The PDK used here is IHP SG13G2 with a modified .lib file: the timing, capacitance and power values were changed, while the .lef, .gds and wire RC files are unchanged. All results below are for the modified .lib, and differ from what the original PDK gives.

## config.mk

```make
export PLATFORM = ihp-sg13g2
export DESIGN_NAME = rptr_empty_ctrl_flat
export DESIGN_NICKNAME = d
export VERILOG_FILES = /design/src/rtl/rptr_empty_ctrl_if.sv /design/src/rtl/rptr_empty_ctrl.sv /design/src/flat_wrapper.sv
export SDC_FILE = /design/constraint.sdc
export NUM_CORES = 1
export LEC_CHECK = 0
export ABC_AREA = 1
export BUFFER_PORTS_ARGS = -buffer_cell sg13g2_buf_4
export CORE_AREA = 30 30 93 96
export CTS_CLUSTER_DIAMETER = 200
export DETAILED_ROUTE_END_ITERATION = 8
export DIE_AREA = 0 0 123 126
export LIB_FILES = /design/modified/sg13g2_stdcell_typ_1p20V_25C.lib
export PLACE_DENSITY_LB_ADDON = 0.15
export SLEW_MARGIN = 0
export SYNTH_ARGS = -nofsm -noshare
export SYNTH_HDL_FRONTEND = slang
export SYNTH_SLANG_ARGS = --single-unit
```

## constraint.sdc

```tcl
create_clock -name r_clk -period 2.2 [get_ports r_clk]
set_input_delay 0 -clock r_clk [delete_from_list [all_inputs] [get_ports r_clk]]
set_output_delay 0 -clock r_clk [all_outputs]
set_load 0.005 [all_outputs]
```

## src/rtl/rptr_empty_ctrl_if.sv

```systemverilog
// Read-side FIFO pointer/status bundle between the read-domain
// controller and its user (the write-domain Gray pointer comes in,
// and status and the read address go out).
interface rptr_empty_ctrl_if #(
    parameter int ADDRBITS = 4
);
    logic [ADDRBITS:0]   wgrey;
    logic                rd_en;
    logic [ADDRBITS-1:0] raddr;
    logic [ADDRBITS:0]   rgrey;
    logic                rempty;
    logic                raempty;
    logic [ADDRBITS:0]   rcount;
    logic                rd_underflow;

    modport master (
        output wgrey, rd_en,
        input  raddr, rgrey, rempty, raempty, rcount, rd_underflow
    );

    modport slave (
        input  wgrey, rd_en,
        output raddr, rgrey, rempty, raempty, rcount, rd_underflow
    );
endinterface

```

## src/rtl/rptr_empty_ctrl.sv

```systemverilog
// Read-domain pointer and status controller for the async FIFO.
// Synchronizes the Gray write pointer, advances the binary/Gray read
// pointers on qualified pops, and registers empty, almost-empty,
// occupancy and underflow status. Status is conservative: writes are
// seen only after synchronization, pops are seen on the consuming edge.
module rptr_empty_ctrl #(
    parameter int ADDRBITS = 4,
    parameter int AE_LEVEL = 2
) (
    input  logic               r_clk,
    input  logic               reset,
    rptr_empty_ctrl_if.slave   bus
);
    localparam int PW = ADDRBITS + 1;

    logic [PW-1:0] wq1;
    logic [PW-1:0] wq2;
    logic [PW-1:0] rbin;
    logic [PW-1:0] rgrey_q;
    logic [PW-1:0] rcount_q;
    logic          rempty_q;
    logic          raempty_q;
    logic          underflow_q;

    logic          rinc;
    logic [PW-1:0] rbin_next;
    logic [PW-1:0] rgrey_next;
    logic [PW-1:0] wbin_s;
    logic [PW-1:0] count_next;

    // Gray to binary: bit i is the XOR of all Gray bits from the MSB down to i.
    function automatic logic [PW-1:0] gray2bin(input logic [PW-1:0] g);
        logic [PW-1:0] b;
        b[PW-1] = g[PW-1];
        for (int i = PW - 2; i >= 0; i--) begin
            b[i] = b[i+1] ^ g[i];
        end
        return b;
    endfunction

    // Two-flop synchronizer for the write pointer; only wq2 is used downstream.
    always_ff @(posedge r_clk or negedge reset) begin
        if (!reset) begin
            wq1 <= '0;
            wq2 <= '0;
        end else begin
            wq1 <= bus.wgrey;
            wq2 <= wq1;
        end
    end

    // Pop qualification, next pointers and the occupancy seen after this edge.
    always_comb begin
        rinc       = bus.rd_en & ~rempty_q;
        rbin_next  = rbin + PW'(rinc);
        rgrey_next = (rbin_next >> 1) ^ rbin_next;
        wbin_s     = gray2bin(wq2);
        count_next = wbin_s - rbin_next;
    end

    // Pointer and status registers; rgrey leaves straight from a flop so the
    // write domain never sees a combinational glitch.
    always_ff @(posedge r_clk or negedge reset) begin
        if (!reset) begin
            rbin        <= '0;
            rgrey_q     <= '0;
            rcount_q    <= '0;
            rempty_q    <= 1'b1;
            raempty_q   <= 1'b1;
            underflow_q <= 1'b0;
        end else begin
            rbin        <= rbin_next;
            rgrey_q     <= rgrey_next;
            rcount_q    <= count_next;
            rempty_q    <= (rgrey_next == wq2);
            raempty_q   <= (count_next <= PW'(AE_LEVEL));
            underflow_q <= bus.rd_en & rempty_q;
        end
    end

    assign bus.raddr        = rbin[ADDRBITS-1:0];
    assign bus.rgrey        = rgrey_q;
    assign bus.rcount       = rcount_q;
    assign bus.rempty       = rempty_q;
    assign bus.raempty      = raempty_q;
    assign bus.rd_underflow = underflow_q;

endmodule

```

## src/flat_wrapper.sv

```systemverilog
// flat-port wrapper written by rule: the top's interface ports become plain ports
module rptr_empty_ctrl_flat 
#(
    parameter int ADDRBITS = 4,
    parameter int AE_LEVEL = 2
)
  (r_clk, reset, bus_wgrey, bus_rd_en, bus_raddr, bus_rgrey, bus_rempty, bus_raempty, bus_rcount, bus_rd_underflow);
  rptr_empty_ctrl_if #(.ADDRBITS(ADDRBITS)) bus_i ();
  input  logic r_clk;
  input  logic reset;
  input wire logic [$bits(bus_i.wgrey)-1:0] bus_wgrey;
  input wire logic [$bits(bus_i.rd_en)-1:0] bus_rd_en;
  output wire logic [$bits(bus_i.raddr)-1:0] bus_raddr;
  output wire logic [$bits(bus_i.rgrey)-1:0] bus_rgrey;
  output wire logic [$bits(bus_i.rempty)-1:0] bus_rempty;
  output wire logic [$bits(bus_i.raempty)-1:0] bus_raempty;
  output wire logic [$bits(bus_i.rcount)-1:0] bus_rcount;
  output wire logic [$bits(bus_i.rd_underflow)-1:0] bus_rd_underflow;
  assign bus_i.wgrey = bus_wgrey;
  assign bus_i.rd_en = bus_rd_en;
  assign bus_raddr = bus_i.raddr;
  assign bus_rgrey = bus_i.rgrey;
  assign bus_rempty = bus_i.rempty;
  assign bus_raempty = bus_i.raempty;
  assign bus_rcount = bus_i.rcount;
  assign bus_rd_underflow = bus_i.rd_underflow;
  rptr_empty_ctrl #(.ADDRBITS(ADDRBITS), .AE_LEVEL(AE_LEVEL)) u_core (.r_clk(r_clk), .reset(reset), .bus(bus_i));
endmodule
```

## ihp-sg13g2_excerpts/config.mk

```make
# Some lines of ihp-sg13g2/config.mk
# The design's config.mk overrides what is set with ?=.
export DONT_USE_CELLS += \
sg13g2_lgcp_1 \
sg13g2_sighold \
sg13g2_slgcp_1 \
sg13g2_dfrbp_2
export MIN_ROUTING_LAYER    ?= Metal2
export MAX_ROUTING_LAYER    ?= Metal5
```

## ihp-sg13g2_excerpts/tech.lef

```lef
# Some lines of ihp-sg13g2/lef/sg13g2_tech.lef
LAYER Metal2
  TYPE ROUTING ;
  DIRECTION VERTICAL ;
  PITCH 0.48 ;
  WIDTH 0.20 ;
END Metal2
LAYER Metal3
  TYPE ROUTING ;
  DIRECTION HORIZONTAL ;
  PITCH 0.42 ;
  WIDTH 0.20 ;
END Metal3
LAYER Metal4
  TYPE ROUTING ;
  DIRECTION VERTICAL ;
  PITCH 0.48 ;
  WIDTH 0.20 ;
END Metal4
LAYER Metal5
  TYPE ROUTING ;
  DIRECTION HORIZONTAL ;
  PITCH 0.42 ;
  WIDTH 0.20 ;
END Metal5
# Some lines of ihp-sg13g2/lef/sg13g2_stdcell.lef
SITE CoreSite
  CLASS CORE ;
  SIZE 0.48 BY 3.78 ;
END CoreSite
```

## ihp-sg13g2_excerpts/setRC.tcl

```tcl
# Some lines of ihp-sg13g2/setRC.tcl
# Resistance in kohm and capacitance in pF, per um of wire. Final timing uses extracted values instead.
set_layer_rc -layer Metal2 -resistance 2.53519E-03 -capacitance 1.69121E-04
set_layer_rc -layer Metal3 -resistance 1.54329E-03 -capacitance 1.82832E-04
set_layer_rc -layer Metal4 -resistance 6.31424E-04 -capacitance 1.66454E-04
set_layer_rc -layer Metal5 -resistance 6.84051E-04 -capacitance 8.57431E-05
set_wire_rc -signal -resistance 2.07259E-03 -capacitance 1.73072E-04
set_wire_rc -clock -resistance 2.48603E-03 -capacitance 1.44812E-04
```

## ihp-sg13g2_excerpts/modified/cells.lib

```liberty
/* modified .lib (not the original values) */
/* An excerpt, not the whole library; the values are the modified ones that the flow read. It holds,
   for a selection of cell families, the type with the most total area after synthesis (run 1). It
   also covers part of the worst setup path after layout (run 1). Some of that path's arcs have
   their delay table, with only the index points near the path's slews and loads. The other tables
   are samples, cut to their first index points. Other cells, attributes and tables are omitted. */
/* /design/modified/sg13g2_stdcell_typ_1p20V_25C.lib (modified) */
library (sg13g2_stdcell_typ_1p20V_25C) {
  delay_model : table_lookup;
  capacitive_load_unit (1,pf);
  leakage_power_unit : "1pW";
  time_unit : "1ns";
  voltage_unit : "1V";
  nom_voltage : 1.2;
  power_lut_template (POWER_7x7ds1) {
    variable_1 : input_transition_time;
    variable_2 : total_output_net_capacitance;
  }
  lu_table_template (TIMING_DELAY_7x7ds1) {
    variable_1 : input_net_transition;
    variable_2 : total_output_net_capacitance;
  }
  power_lut_template (passive_POWER_7x1ds1) {
    variable_1 : input_transition_time;
  }
  cell (sg13g2_a21oi_1) {
    area : 9.072;
    cell_leakage_power : 178.584;
    pin (Y) {
      direction : "output";
      function : "!((A1*A2)+B1)";
      timing () {
        related_pin : "A1";
        timing_sense : negative_unate;
        timing_type : combinational;
        cell_rise (TIMING_DELAY_7x7ds1) {
          index_1 ("0.0186, 0.0966, 0.174");
          index_2 ("0.001, 0.0234, 0.039");
          values ( \
            "0.0356518, 0.135814, 0.204239", \
            "0.0552123, 0.160483, 0.22923", \
            "0.0659198, 0.181224, 0.250846" \
          );
        }
      }
    }
    pin (A1) {
      direction : "input";
      capacitance : 0.00256183;
    }
    pin (A2) {
      direction : "input";
      capacitance : 0.00259207;
    }
    pin (B1) {
      direction : "input";
      capacitance : 0.00244655;
    }
  }
  cell (sg13g2_dfrbpq_1) {
    area : 48.9888;
    cell_leakage_power : 924.034;
    pin (Q) {
      direction : "output";
      function : "IQ";
      timing () {
        related_pin : "CLK";
        timing_sense : non_unate;
        timing_type : rising_edge;
        cell_rise (TIMING_DELAY_7x7ds1) {
          index_1 ("0.0186, 0.0966, 0.174");
          index_2 ("0.001, 0.0234, 0.039");
          values ( \
            "0.175069, 0.248143, 0.296657", \
            "0.217149, 0.290866, 0.33951", \
            "0.245898, 0.31948, 0.368112" \
          );
        }
      }
    }
    pin (CLK) {
      direction : "input";
      capacitance : 0.00282507;
      internal_power () {
        rise_power (passive_POWER_7x1ds1) {
          index_1 ("0.0186, 0.0966");
          values ( \
            "0.0106049, 0.0102341" \
          );
        }
      }
    }
    pin (D) {
      direction : "input";
      capacitance : 0.00144801;
    }
    pin (RESET_B) {
      direction : "input";
      capacitance : 0.00518839;
    }
    ff (IQ,IQN) {
      clear : "RESET_B'";
      clocked_on : "CLK";
      next_state : "D";
    }
  }
  cell (sg13g2_inv_1) {
    area : 5.4432;
    cell_leakage_power : 85.0543;
    pin (Y) {
      direction : "output";
      function : "!(A)";
      timing () {
        related_pin : "A";
        timing_sense : negative_unate;
        timing_type : combinational;
        cell_fall (TIMING_DELAY_7x7ds1) {
          index_1 ("0.0186, 0.0966, 0.174, 0.3294");
          index_2 ("0.001, 0.0234");
          values ( \
            "0.0139187, 0.0505037", \
            "0.0277789, 0.082495", \
            "0.0352848, 0.106326", \
            "0.0447777, 0.141988" \
          );
        }
      }
      internal_power () {
        related_pin : "A";
        rise_power (POWER_7x7ds1) {
          index_1 ("0.0186, 0.0966, 0.174");
          index_2 ("0.001, 0.0234, 0.039");
          values ( \
            "0.00136653, 0.00175728, 0.0017519", \
            "0.00136613, 0.00153977, 0.00160876", \
            "0.00153126, 0.00148964, 0.00153131" \
          );
        }
      }
    }
    pin (A) {
      direction : "input";
      capacitance : 0.00209324;
    }
  }
  cell (sg13g2_nand2_1) {
    area : 7.2576;
    cell_leakage_power : 132.43;
    pin (Y) {
      direction : "output";
      function : "!(A*B)";
      timing () {
        related_pin : "A";
        timing_sense : negative_unate;
        timing_type : combinational;
        cell_rise (TIMING_DELAY_7x7ds1) {
          index_1 ("0.0186, 0.0966, 0.174");
          index_2 ("0.001, 0.0234");
          values ( \
            "0.0299878, 0.114656", \
            "0.0576914, 0.170957", \
            "0.0715167, 0.215567" \
          );
        }
      }
    }
    pin (A) {
      direction : "input";
      capacitance : 0.00227988;
    }
    pin (B) {
      direction : "input";
      capacitance : 0.00235271;
    }
  }
  cell (sg13g2_nor2_1) {
    area : 7.2576;
    cell_leakage_power : 164.189;
    pin (Y) {
      direction : "output";
      function : "!(A+B)";
      timing () {
        related_pin : "B";
        timing_sense : negative_unate;
        timing_type : combinational;
        cell_rise (TIMING_DELAY_7x7ds1) {
          index_1 ("0.0186, 0.0966");
          index_2 ("0.001, 0.0234, 0.039");
          values ( \
            "0.0287094, 0.135986, 0.208961", \
            "0.0472378, 0.164582, 0.237639" \
          );
        }
      }
    }
    pin (A) {
      direction : "input";
      capacitance : 0.00307109;
    }
    pin (B) {
      direction : "input";
      capacitance : 0.00294825;
    }
  }
  cell (sg13g2_nor2_2) {
    area : 10.8864;
    pin (Y) {
      direction : "output";
      function : "!(A+B)";
      timing () {
        related_pin : "B";
        timing_sense : negative_unate;
        timing_type : combinational;
        cell_rise (TIMING_DELAY_7x7ds1) {
          index_1 ("0.0186, 0.0966");
          index_2 ("0.001, 0.0234");
          values ( \
            "0.0251593, 0.0804469", \
            "0.0417838, 0.107926" \
          );
        }
      }
    }
    pin (A) {
      direction : "input";
      capacitance : 0.00586135;
    }
    pin (B) {
      direction : "input";
      capacitance : 0.00566036;
    }
  }
  cell (sg13g2_nor2b_1) {
    area : 9.072;
    pin (Y) {
      direction : "output";
      function : "!(A+!B_N)";
      timing () {
        related_pin : "B_N";
        timing_sense : positive_unate;
        timing_type : combinational;
        cell_rise (TIMING_DELAY_7x7ds1) {
          index_1 ("0.0186, 0.0966");
          index_2 ("0.001, 0.0234");
          values ( \
            "0.0582314, 0.164591", \
            "0.0853975, 0.191958" \
          );
        }
      }
    }
    pin (A) {
      direction : "input";
      capacitance : 0.00295271;
    }
    pin (B_N) {
      direction : "input";
      capacitance : 0.00228859;
    }
  }
  cell (sg13g2_xnor2_1) {
    area : 14.5152;
    cell_leakage_power : 416.801;
    pin (Y) {
      direction : "output";
      function : "!(A^B)";
      timing () {
        related_pin : "B";
        timing_sense : non_unate;
        timing_type : combinational;
        cell_rise (TIMING_DELAY_7x7ds1) {
          index_1 ("0.0186, 0.0966, 0.174");
          index_2 ("0.001, 0.0234");
          values ( \
            "0.0410118, 0.156783", \
            "0.065632, 0.188114", \
            "0.0810728, 0.217932" \
          );
        }
      }
      internal_power () {
        related_pin : "B";
        rise_power (POWER_7x7ds1) {
          index_1 ("0.0186, 0.0966, 0.174");
          index_2 ("0.001, 0.0234, 0.039");
          values ( \
            "0.0120115, 0.0119616, 0.0116891", \
            "0.0115024, 0.0117404, 0.0116826", \
            "0.0115108, 0.0117615, 0.0116784" \
          );
        }
      }
    }
    pin (A) {
      direction : "input";
      capacitance : 0.00567801;
    }
    pin (B) {
      direction : "input";
      capacitance : 0.00513919;
    }
  }
}
```

Results with the modified .lib:
# The excerpt's cells in the synthesized netlist (run 1)
# lib_cell count total_area_um2
set synth_cell_usage {}
lappend synth_cell_usage {dfrbpq_1 27 1322.7}
lappend synth_cell_usage {xnor2_1 13 188.7}
lappend synth_cell_usage {inv_1 27 147.0}
lappend synth_cell_usage {nor2_1 19 137.9}
lappend synth_cell_usage {nor2_2 10 108.9}
lappend synth_cell_usage {a21oi_1 4 36.3}
lappend synth_cell_usage {nor2b_1 2 18.1}
lappend synth_cell_usage {nand2_1 2 14.5}
lappend synth_cell_usage {{types not in the excerpt (10)} 19 197.8}
lappend synth_cell_usage {{all cells} 123 2171.8}

# Cell delays on the worst setup path of the routed design (run 1)
# Extracted parasitics: loads include the wires, and delays are computed at the effective capacitance, not at the whole load.
dict set report layout_path_start {
  kind {register -> register}
  launch_clock_arrival_ns 0.2110
}
# lib_cell pins edges wire_delay_in_ns input_transition_ns fanout output_load_pF arc_delay_ns
set layout_arcs {}
lappend layout_arcs {dfrbpq_1 {CLK to Q} {rise to rise} 0.0000 0.0718 3 0.0132 0.2436}
lappend layout_arcs {inv_2 {A to Y} {rise to fall} 0.0001 0.0696 1 0.0076 0.0272}
lappend layout_arcs {nor3_2 {A to Y} {fall to rise} 0.0001 0.0180 3 0.0144 0.1048}
lappend layout_arcs {inv_1 {A to Y} {rise to fall} 0.0002 0.0974 1 0.0064 0.0410}
lappend layout_arcs {nor2_2 {B to Y} {fall to rise} 0.0000 0.0274 2 0.0119 0.0545}
lappend layout_arcs {inv_1 {A to Y} {rise to fall} 0.0002 0.0531 2 0.0093 0.0366}
lappend layout_arcs {nor3_1 {C to Y} {fall to rise} 0.0000 0.0281 2 0.0136 0.1390}
lappend layout_arcs {nor2_2 {A to Y} {rise to fall} 0.0001 0.1625 4 0.0178 0.0825}
lappend layout_arcs {xnor2_1 {B to Y} {fall to rise} 0.0002 0.0540 3 0.0111 0.1058}
lappend layout_arcs {inv_1 {A to Y} {rise to fall} 0.0001 0.1062 1 0.0037 0.0356}
lappend layout_arcs {nor3_1 {A to Y} {fall to rise} 0.0000 0.0234 2 0.0099 0.1276}
lappend layout_arcs {nor2_2 {A to Y} {rise to fall} 0.0000 0.1316 2 0.0056 0.0530}
lappend layout_arcs {nor2_1 {B to Y} {fall to rise} 0.0000 0.0325 1 0.0028 0.0408}
lappend layout_arcs {nor2b_1 {B_N to Y} {rise to rise} 0.0000 0.0355 1 0.0024 0.0706}
lappend layout_arcs {inv_1 {A to Y} {rise to fall} 0.0000 0.0319 1 0.0023 0.0185}
dict set report layout_capture {
  arrival_time_ns 1.3932
  required_time_ns 2.3041
  path_slack_ns 0.9109
}

Results with the modified .lib:
==> metrics.yaml, run 1 <==
status: "finished, final reports clean"
crit_buf_inv: 5
cpPeakStageDelay_ns: 0.24
routed_wl_microns: 3180
gr-total-overflow: 0
crit_type: "reg2reg"
drt_iter0_markers: 42
route.detailed.drc: 0
die_h_microns: 126
endpoint_kind: "register"
synthTopCellsByCount: "dfrbpq_1 (27), inv_1 (27), nor2_1 (19), xnor2_1 (13), nor2_2 (10)"
wl_metal4_microns: 28
syn_inst: 123
crit_family: "simple AND/OR/NAND/NOR gates"
ys_warn_count: 1
min-delay-start: "u_core.wq1[4]$_DFF_PN0_"
synth_area_leaders: "dfrbpq_1 (61%), xnor2_1 (8.7%), inv_1 (6.8%), nor2_1 (6.3%), nor2_2 (5.0%)"
post_drt_wl_per_cell_microns: 19.4
drv_fanout: 0
worst_ep_required_time_ns: 2.30
wl_metal2_microns: 1810
yosys_register_bits: 27
leakage_nw: 224
max_cap_violations: 0
ys_seq_area_share_pct: 60.9
taps: 0
root_buffer: "buf_2"
port_buffers: 24
r2r-end: "u_core.bus.raempty$_DFF_PN1_"
htree_levels: 2
start_kind: "register"
antenna_found_initial: 0
min_to: "u_core.wq2[4]$_DFF_PN0_"
rows: 17
worst_pin_slew_ns: 0.229
clk_latency_ns: 0.21
syn-num-nets: 131
max_freq_mhz: 776
metal3_length_microns: 1340
netlist_area_sq_mm: 0.00217
cts_tree: "built"
reg2reg_from: "u_core.rbin[0]$_DFF_PN0_"
setup_viol: 0
hp-class: "reg2reg"
clk_pin_slew_worst_paths_ns: 0.07
power_density_mw_per_mm2: 681
grt_usage_pct: 3.03
cp_slowest_cell: "dfrbpq_1"
slew_headroom_pct: 90.9
die_w_microns: 123
syn_area_per_cell_sq_um: 17.7
tns_ns: 0
cpMostUsedCell: "inv_1"
yosys_most_used_dff: "dfrbpq_1"
crit_start: "u_core.rbin[0]$_DFF_PN0_"
r2r_slack_ns: 0.91
nNetsFinal: 173
via_per_inst: 4.87
synth_top_area_share_pct: 60.9
dp_slack_ns: 0.939
grt_pass1_wl_microns: 4990
grt_max_degree: 9
coreArea_sq_mm: 0.00401
hpwlAfterDp_microns: 2630
grt_pass1_vias: 786
cts_inserted_buffers: 5
slew_viol_final: 0
rsz0062_at_grt: "false"
place_congestion: 0.488
hold_viol_final: 0
vias: 798
critPathMaxFanout: 4
dr.pass1.iters: 4
synth.distinct_cells: 18
num_antenna_cells: 0
final.period_utilization_pct: 58.6
fin_crit_ns: 1.29
fin_ws_ns: 0.911
ant_nets: 0
ir_drop_v: 0.00823
r2r_cells: 14
worstHoldPathCells: 0
clock-sinks: 27
finalClockSkew_ns: 0.00282
die-area_sq_mm: 0.0155
io_pins: 25
start_util_pct: 54.2
crit_chain: "inv_2, nor3_2, inv_1, nor2_2, inv_1, nor3_1, nor2_2, xnor2_1, inv_1, nor3_1, nor2_2, nor2_1, nor2b_1, inv_1"
crit_arrival_ns: 1.39
clock_path_buffers: 2
fillCellCount: 185
area_growth_pct: 25.4
synth_top_area_cell: "dfrbpq_1"
drive_gt1_share_pct: 28.7
==> cells by family (layout without fill, tap and decap cells) <==
| logic type | Yosys count | in the layout | share of synthesized area [%] |
|---|---|---|---|
| AND/OR/NAND/NOR | 47 | 47 | 19.4 |
| buffers and inverters | 30 | 71 | 8.10 |
| flip-flops | 27 | 27 | 60.9 |
| XOR/XNOR | 13 | 13 | 8.69 |
| AO/OA/AOI/OAI | 6 | 6 | 2.92 |
==> worst max path at each step <==
stage / end / slack, ns / depth (start not counted)
5_1_grt: u_core.bus.raempty$_DFF_PN1_ / 0.76 / 14
2_1_floorplan: u_core.bus.raempty$_DFF_PN1_ / 1.07 / 14
6_report: u_core.bus.raempty$_DFF_PN1_ / 0.91 / 14
3_5_place_dp: u_core.bus.raempty$_DFF_PN1_ / 0.94 / 14
3_3_place_gp: u_core.bus.rempty$_DFF_PN1_ / 0.97 / 11
4_1_cts: u_core.bus.raempty$_DFF_PN1_ / 0.91 / 14
==> where the power goes <==
part	switching, mW	total [mW]	internal (mW)
clock	0.0911	0.170	0.0791
combinational	0.326	0.806	0.479
sequential	0.0402	0.878	0.837
==> metal layers <==
metal	up-vias	share of wire [%]	global-route usage, %
Metal1	470	-	-
Metal2	324	57	7.83
Metal3	4	42	4.71
Metal4	0	0.88	0
Metal5	-	0	0
==> through the flow <==
| step | hold slack [ns] | util, % | area (sq um) | instances | power, mW |
|---|---|---|---|---|---|
| 6_report | 0.228 | 67.9 | 2720 | 164 | 1.85 |
| 5_1_grt | 0.224 | 67.9 | 2720 | 164 | 1.98 |
| 4_1_cts | 0.229 | 67.9 | 2720 | 164 | 1.88 |
| 3_5_place_dp | 0.0990 | 63.6 | 2550 | 151 | 1.71 |
| 3_3_place_gp | 0.0989 | 63.6 | 2550 | 151 | 1.69 |
| 2_1_floorplan | 0.0361 | - | 2170 | 123 | 1.39 |
==> worst reg2reg max path, stage by stage (launching register included) <==
cell,delay (ns)
dfrbpq_1,0.24
inv_2,0.03
nor3_2,0.10
inv_1,0.04
nor2_2,0.05
inv_1,0.04
nor3_1,0.14
nor2_2,0.08
xnor2_1,0.11
inv_1,0.04
nor3_1,0.13
nor2_2,0.05
nor2_1,0.04
nor2b_1,0.07
inv_1,0.02
==> state kept, by name, summed over array words and instances (netlist names) <==
name	cells
u_core.rbin	5
u_core.wq2	5
u_core.bus.raempty	1
u_core.bus.rgrey	4
u_core.bus.rcount	5
u_core.bus.rempty	1
u_core.bus.rd_underflow	1
u_core.wq1	5
==> area by class of cell <==
cell class / count / area [sq um] / share of cell area (%)
sequential: 27 / 1320 / 48.6
clock buffer: 6 / 59.9 / 2.20
inverter: 30 / 176 / 6.46
multi-input combinational: 66 / 673 / 24.7
timing repair buffer: 35 / 492 / 18.1
==> repair_timing <==
| item | in CTS | in global routing |
|---|---|---|
| endpoints found under the hold margin | 10 | 0 |
| setup buffers | 0 | 0 |
| gates resized for setup | 0 | 0 |
| hold buffers | 7 | 0 |
==> cells in the final DEF, fill, tap and decap left out <==
cell	count
inv_1	27
nand4_1	1
a21o_1	1
nor2_1	19
buf_4	25
a21oi_2	1
nor3_1	9
nor2b_1	2
nand2_2	1
nor3_2	1
inv_2	1
buf_1	4
nor2b_2	1
nand2_1	2
a21oi_1	4
xnor2_1	13
nand2b_1	1
dlygate4sd3_1	7
dfrbpq_1	27
inv_4	2
nor2_2	10
buf_2	5
No activity file was read; power rests on OpenSTA's default activity.
==> run 2, diff against run 1 <==
- ABC_AREA: 1 -> 0
- CORE_AREA: 30 30 93 96 -> default
- CORE_MARGIN: default -> 30
- CORE_UTILIZATION: default -> 52
- DIE_AREA: 0 0 123 126 -> default
- clock period: 2.2 -> 1.09 ns (I/O delays scaled with it)
Results with the modified .lib:
==> metrics.yaml, run 2 <==
start_util_pct: 55.1
clock-sinks: 27
yosys_register_bits: 27
antenna_found_initial: 0
p_clk_share_pct: 9.7
synth_top_area_cell: "dfrbpq_1"
drt_iter0_markers: 162
fin_util_pct: 74.3
via_per_inst: 6.03
switching_share_pct: 26.9
fin_crit_ns: 1.43
drive_gt1_share_pct: 20.1
hold_viol_final: 0
power_density_mw_per_mm2: 1240
cts_inserted_buffers: 5
critPathMaxFanout: 4
place_congestion: 0.504
rows: 19
worst_pin_slew_ns: 0.205
yosysMostFrequentCell: "dfrbpq_1"
tns_ns: -1.68
htree_levels: 2
root_buffer: "buf_4"
netlist_area_sq_mm: 0.00296
num_antenna_cells: 0
vias: 1651
rsz0062_at_grt: "true"
setup_viol: 9
hp-class: "in2async"
clk_latency_ns: 0.20
post_drt_wl_per_cell_microns: 23.6
nNetsFinal: 281
final.period_utilization_pct: 131
routed_wl_microns: 6460
yosys_most_used_dff: "dfrbpq_1"
placed_cells: 249
synth.distinct_cells: 28
grt_usage_pct: 4.75
ys_warn_count: 1
gr-total-overflow: 0
max_cap_violations: 0
final_common_cell: "buf_1"
cpPeakStageDelay_ns: 0.23
dp_slack_ns: -0.263
crit_arrival_ns: 1.50
ys_seq_area_share_pct: 44.7
taps: 0
slew_viol_final: 0
dr.pass1.iters: 4
violations: "setup timing"
final_cells: 274
area_growth_pct: 34.9
cp_slowest_cell: "dfrbpq_2"
die_h_microns: 135
max_freq_mhz: 700
endpoint_kind: "register"
p_seq_share_pct: 36.5
synth_area_leaders: "dfrbpq_1 (45%), xnor2_1 (9.8%), a21oi_1 (4.6%), nand2_1 (3.2%), xor2_1 (2.9%)"
clock_path_buffers: 2
power_frac_comb_pct: 53.8
finalClockSkew_ns: 0.00566
crit_type: "reg2reg"
syn_inst: 178
drv_fanout: 0
hpwlAfterDp_microns: 4930
coreArea_sq_mm: 0.00538
layout_common_cells: "buf_1 (60), buf_4 (30), dfrbpq_1 (24)"
slew_headroom_pct: 91.8
start_kind: "register"
port_buffers: 24
io_pins: 25
crit_buf_inv: 2
grt_pass1_wl_microns: 9880
crit_family: "simple AND/OR/NAND/NOR gates"
ant_nets: 0
leakage_nw: 244
grt_max_degree: 9
syn-num-nets: 186
die-area_sq_mm: 0.0183
crit_chain: "nand4_1, buf_1, o21ai_1, or4_1, nand4_1, buf_1, a22oi_1, nor2_1, xnor2_1"
cts_tree: "built"
clk_pin_slew_worst_paths_ns: 0.05
switching_power_mw: 1.34
power.internal_mw: 3.63
ir_drop_v: 0.0197
fin_ws_ns: -0.338
status: "finished, violations left"
die_w_microns: 135
route.detailed.drc: 0
synth_top_area_share_pct: 44.7
grt_pass1_vias: 1546
synthTopCellsByCount: "dfrbpq_1 (27), xnor2_1 (20), a21oi_1 (15), nand2_1 (13), nor2_1 (11)"
worst_ep_required_time_ns: 1.16
syn_area_per_cell_sq_um: 16.6
## run 2: layout make-up
cell class / instances / area (sq um)
Fill cell: 241 / 1380
Inverter: 9 / 49.0
Timing Repair Buffer: 100 / 1050
Clock buffer: 8 / 102
Multi-Input combinational cell: 130 / 1470
Sequential cell: 27 / 1330
## run 2: what timing repair did
action / CTS / global route
hold buffers: 5 / 0
endpoints found under the setup margin: 10 / 11
resized for setup: 9 / 14
pin swaps: 8 / 9
setup buffers: 6 / 10
cloned: 0 / 0
hold endpoints to repair: 5 / 0
## run 2: stage by stage
stage | area (sq um) | hold slack (ns) | power, mW
2_1_floorplan | 2990 | 0.0361 | 3.33
3_3_place_gp | 3590 | 0.0992 | 4.21
3_5_place_dp | 3590 | 0.0993 | 4.28
4_1_cts | 3870 | 0.0208 | 4.86
5_1_grt | 4000 | 0.0162 | 5.25
6_report | 4000 | 0.0203 | 4.96
## run 2: cells by family after synthesis
group / synth area share, %
xor gates and xnor gates: 12.7
muxes: 4.41
AOI/OAI and AO/OA: 11.0
DFF: 44.7
buffers and inverters: 6.99
and+or+nand+nor: 20.2
## run 2: path summary, 6_finish.rpt
check | startpoint | slack [ns] | depth (start not counted) | endpoint
hold reg to reg | u_core.wq1[3]$_DFF_PN0_ | 0.22 | 0 | u_core.wq2[3]$_DFF_PN0_
setup reg to reg | u_core.bus.rempty$_DFF_PN1_ | -0.34 | 9 | u_core.bus.rcount[4]$_DFF_PN0_
hold / removal | reset | 0.02 | 1 | u_core.bus.rcount[3]$_DFF_PN0_
min in group r_clk | bus_rd_en | 0.07 | 3 | u_core.bus.rd_underflow$_DFF_PN0_
setup / recovery | u_core.bus.rempty$_DFF_PN1_ | -0.34 | 9 | u_core.bus.rcount[4]$_DFF_PN0_
max in group asynchronous | reset | 0.79 | 2 | u_core.wq1[2]$_DFF_PN0_
## run 2: per-layer routing
layer   vias up  global-route usage (%)  share of wire, %  routed length, microns
Metal5        -                       0                 0                       0
Metal4        0                   0.202               9.8                     633
Metal3      114                    7.19                41                    2680
Metal2      709                    12.2                49                    3150
Metal1      828                       -                 -                       -
## run 2: power by group through the flow
| stage | clock, mW | sequential (mW) | combinational (mW) |
|---|---|---|---|
| floorplan | 0 | 1.80 | 1.53 |
| global placement | 0 | 1.82 | 2.39 |
| detailed placement | 0 | 1.83 | 2.45 |
| CTS | 0.497 | 1.82 | 2.55 |
| global route | 0.532 | 1.83 | 2.88 |
| finish | 0.482 | 1.81 | 2.67 |
==> run 3, diff against run 2 <==
- BUFFER_PORTS_ARGS: -buffer_cell sg13g2_buf_4 -> default
- CORE_UTILIZATION: 52 -> 56
- DONT_BUFFER_PORTS: default -> 1
Results with the modified .lib:
==> metrics.yaml, run 3 (synthesized netlist as in run 2, its figures left out) <==
vias: 1469
die_w_microns: 133
worst_ep_required_time_ns: 1.16
drv_fanout: 0
finalClockSkew_ns: 0.00711
clk_pin_slew_worst_paths_ns: 0.05
violations: "setup timing"
worstHoldPathCells: 3
post_drt_wl_per_cell_microns: 23.6
fillCellCount: 253
wl_metal2_microns: 3040
io_pins: 25
r2r_cells: 10
hp-class: "in2reg"
antenna_found_initial: 0
cts_inserted_buffers: 5
dr.pass1.iters: 4
drt_iter0_markers: 141
max_freq_mhz: 701
crit_type: "reg2reg"
status: "finished, violations left"
ant_nets: 0
rsz0062_at_grt: "true"
crit_start: "u_core.rbin[0]$_DFF_PN0_"
power_density_mw_per_mm2: 1260
fin_crit_ns: 1.43
min-delay-start: "bus_rd_en"
grt_usage_pct: 4.32
die-area_sq_mm: 0.0176
htree_levels: 2
grt_max_degree: 28
final.period_utilization_pct: 131
die_h_microns: 133
hpwlAfterDp_microns: 4260
min_to: "u_core.bus.rgrey[0]$_DFF_PN0_"
clock-sinks: 27
port_buffers: 0
multiInputGateArea_sq_mm: 0.00147
clk_latency_ns: 0.21
grt_pass1_vias: 1345
final_common_cell: "buf_1"
setup_viol: 7
slew_viol_final: 0
start_kind: "register"
layout_common_cells: "buf_1 (53), dfrbpq_1 (24), xnor2_1 (20)"
clock_path_buffers: 2
grt_pass1_wl_microns: 8690
endpoint_kind: "register"
leakage_nw: 262
hold_viol_final: 0
place_congestion: 0.497
start_util_pct: 57.3
num_antenna_cells: 0
rows: 19
final_cells: 247
route.detailed.drc: 0
r2r_slack_ns: -0.34
max_cap_violations: 0
area_growth_pct: 21.6
routed_wl_microns: 5830
placed_cells: 219
regArea_sq_mm: 0.00133
ir_drop_v: 0.00832
cts_tree: "built"
highest_layer: "Metal4"
drive_gt1_share_pct: 14.2
fin_ws_ns: -0.336
root_buffer: "buf_4"
coreArea_sq_mm: 0.00517
gr-total-overflow: 0
taps: 0
worst_pin_slew_ns: 0.252
tns_ns: -1.53
crit_arrival_ns: 1.50
metal3_length_microns: 2520
critPathMaxFanout: 2
wl_metal4_microns: 271
slew_headroom_pct: 89.9
via_per_inst: 5.95
nNetsFinal: 254
r2r-end: "u_core.bus.rcount[4]$_DFF_PN0_"
reg2reg_from: "u_core.rbin[0]$_DFF_PN0_"
run 3: changes by cell type in the layout (fill, tap and decap cells not counted), moves of 2 or more:
cell | before | now
buf_1 | 60 | 53
dlygate4sd3_1 | 5 | 7
buf_4 | 30 | 6
buf_2 | 9 | 13
run 3: worst max path at each step:
stage / end / slack (ns) / cells past startpoint
after CTS: u_core.bus.rcount[4]$_DFF_PN0_ / -0.29 / 10
after detailed placement: u_core.bus.raempty$_DFF_PN1_ / -0.35 / 8
after global routing: u_core.bus.rcount[4]$_DFF_PN0_ / -0.43 / 10
after floorplan: u_core.bus.rempty$_DFF_PN1_ / -0.20 / 8
final: u_core.bus.rcount[4]$_DFF_PN0_ / -0.34 / 10
after global placement: u_core.bus.raempty$_DFF_PN1_ / -0.29 / 9
run 3: final cells by class:
type | count | area share [%]
multi-input cells | 130 | 40.9
flip-flops and latches | 27 | 36.9
repair buffers | 73 | 18.0
clock buffers | 8 | 2.82
inverters | 9 | 1.36
run 3: metrics by stage:
step	area [sq um]	hold WS, ns	total power [mW]	worst slack [ns]	utilization [%]
finish	3600	0.0465	4.55	-0.336	69.6
global route	3600	0.0460	4.83	-0.431	69.6
CTS	3490	0.0312	4.46	-0.286	67.4
detailed placement	3210	0.0364	3.86	-0.347	62.0
global placement	3210	0.0364	3.81	-0.294	62.0
floorplan	2990	0.0361	3.33	-0.205	-
run 3: power by group:
group          switching [mW]  internal [mW]  total (mW)
sequential              0.112           1.72        1.83
combinational           0.934           1.29        2.22
clock                   0.211          0.285       0.496
total                    1.26           3.29        4.55
run 3: routing by layer:
metal / vias to the layer above / track usage [%]
Metal1: 772 / -
Metal2: 652 / 11.0
Metal3: 45 / 6.72
Metal4: 0 / 0
Metal5: - / 0
run 3: critical path: stages, from the launching register on:
cell and delay [ns]:
dfrbpq_2 0.22, nand4_1 0.13, buf_2 0.12, buf_2 0.08
o21ai_1 0.06, or4_1 0.16, nand4_1 0.23, buf_1 0.12
a22oi_1 0.06, nor2_1 0.05, xnor2_1 0.08
run 3: repair_timing:
action,4_1_cts,5_1_grt
endpoints found under the hold margin,33,0
setup buffers,4,6
setup endpoints to repair,10,11
pin swaps,1,9
hold buffers,7,0
gates resized for setup,7,18
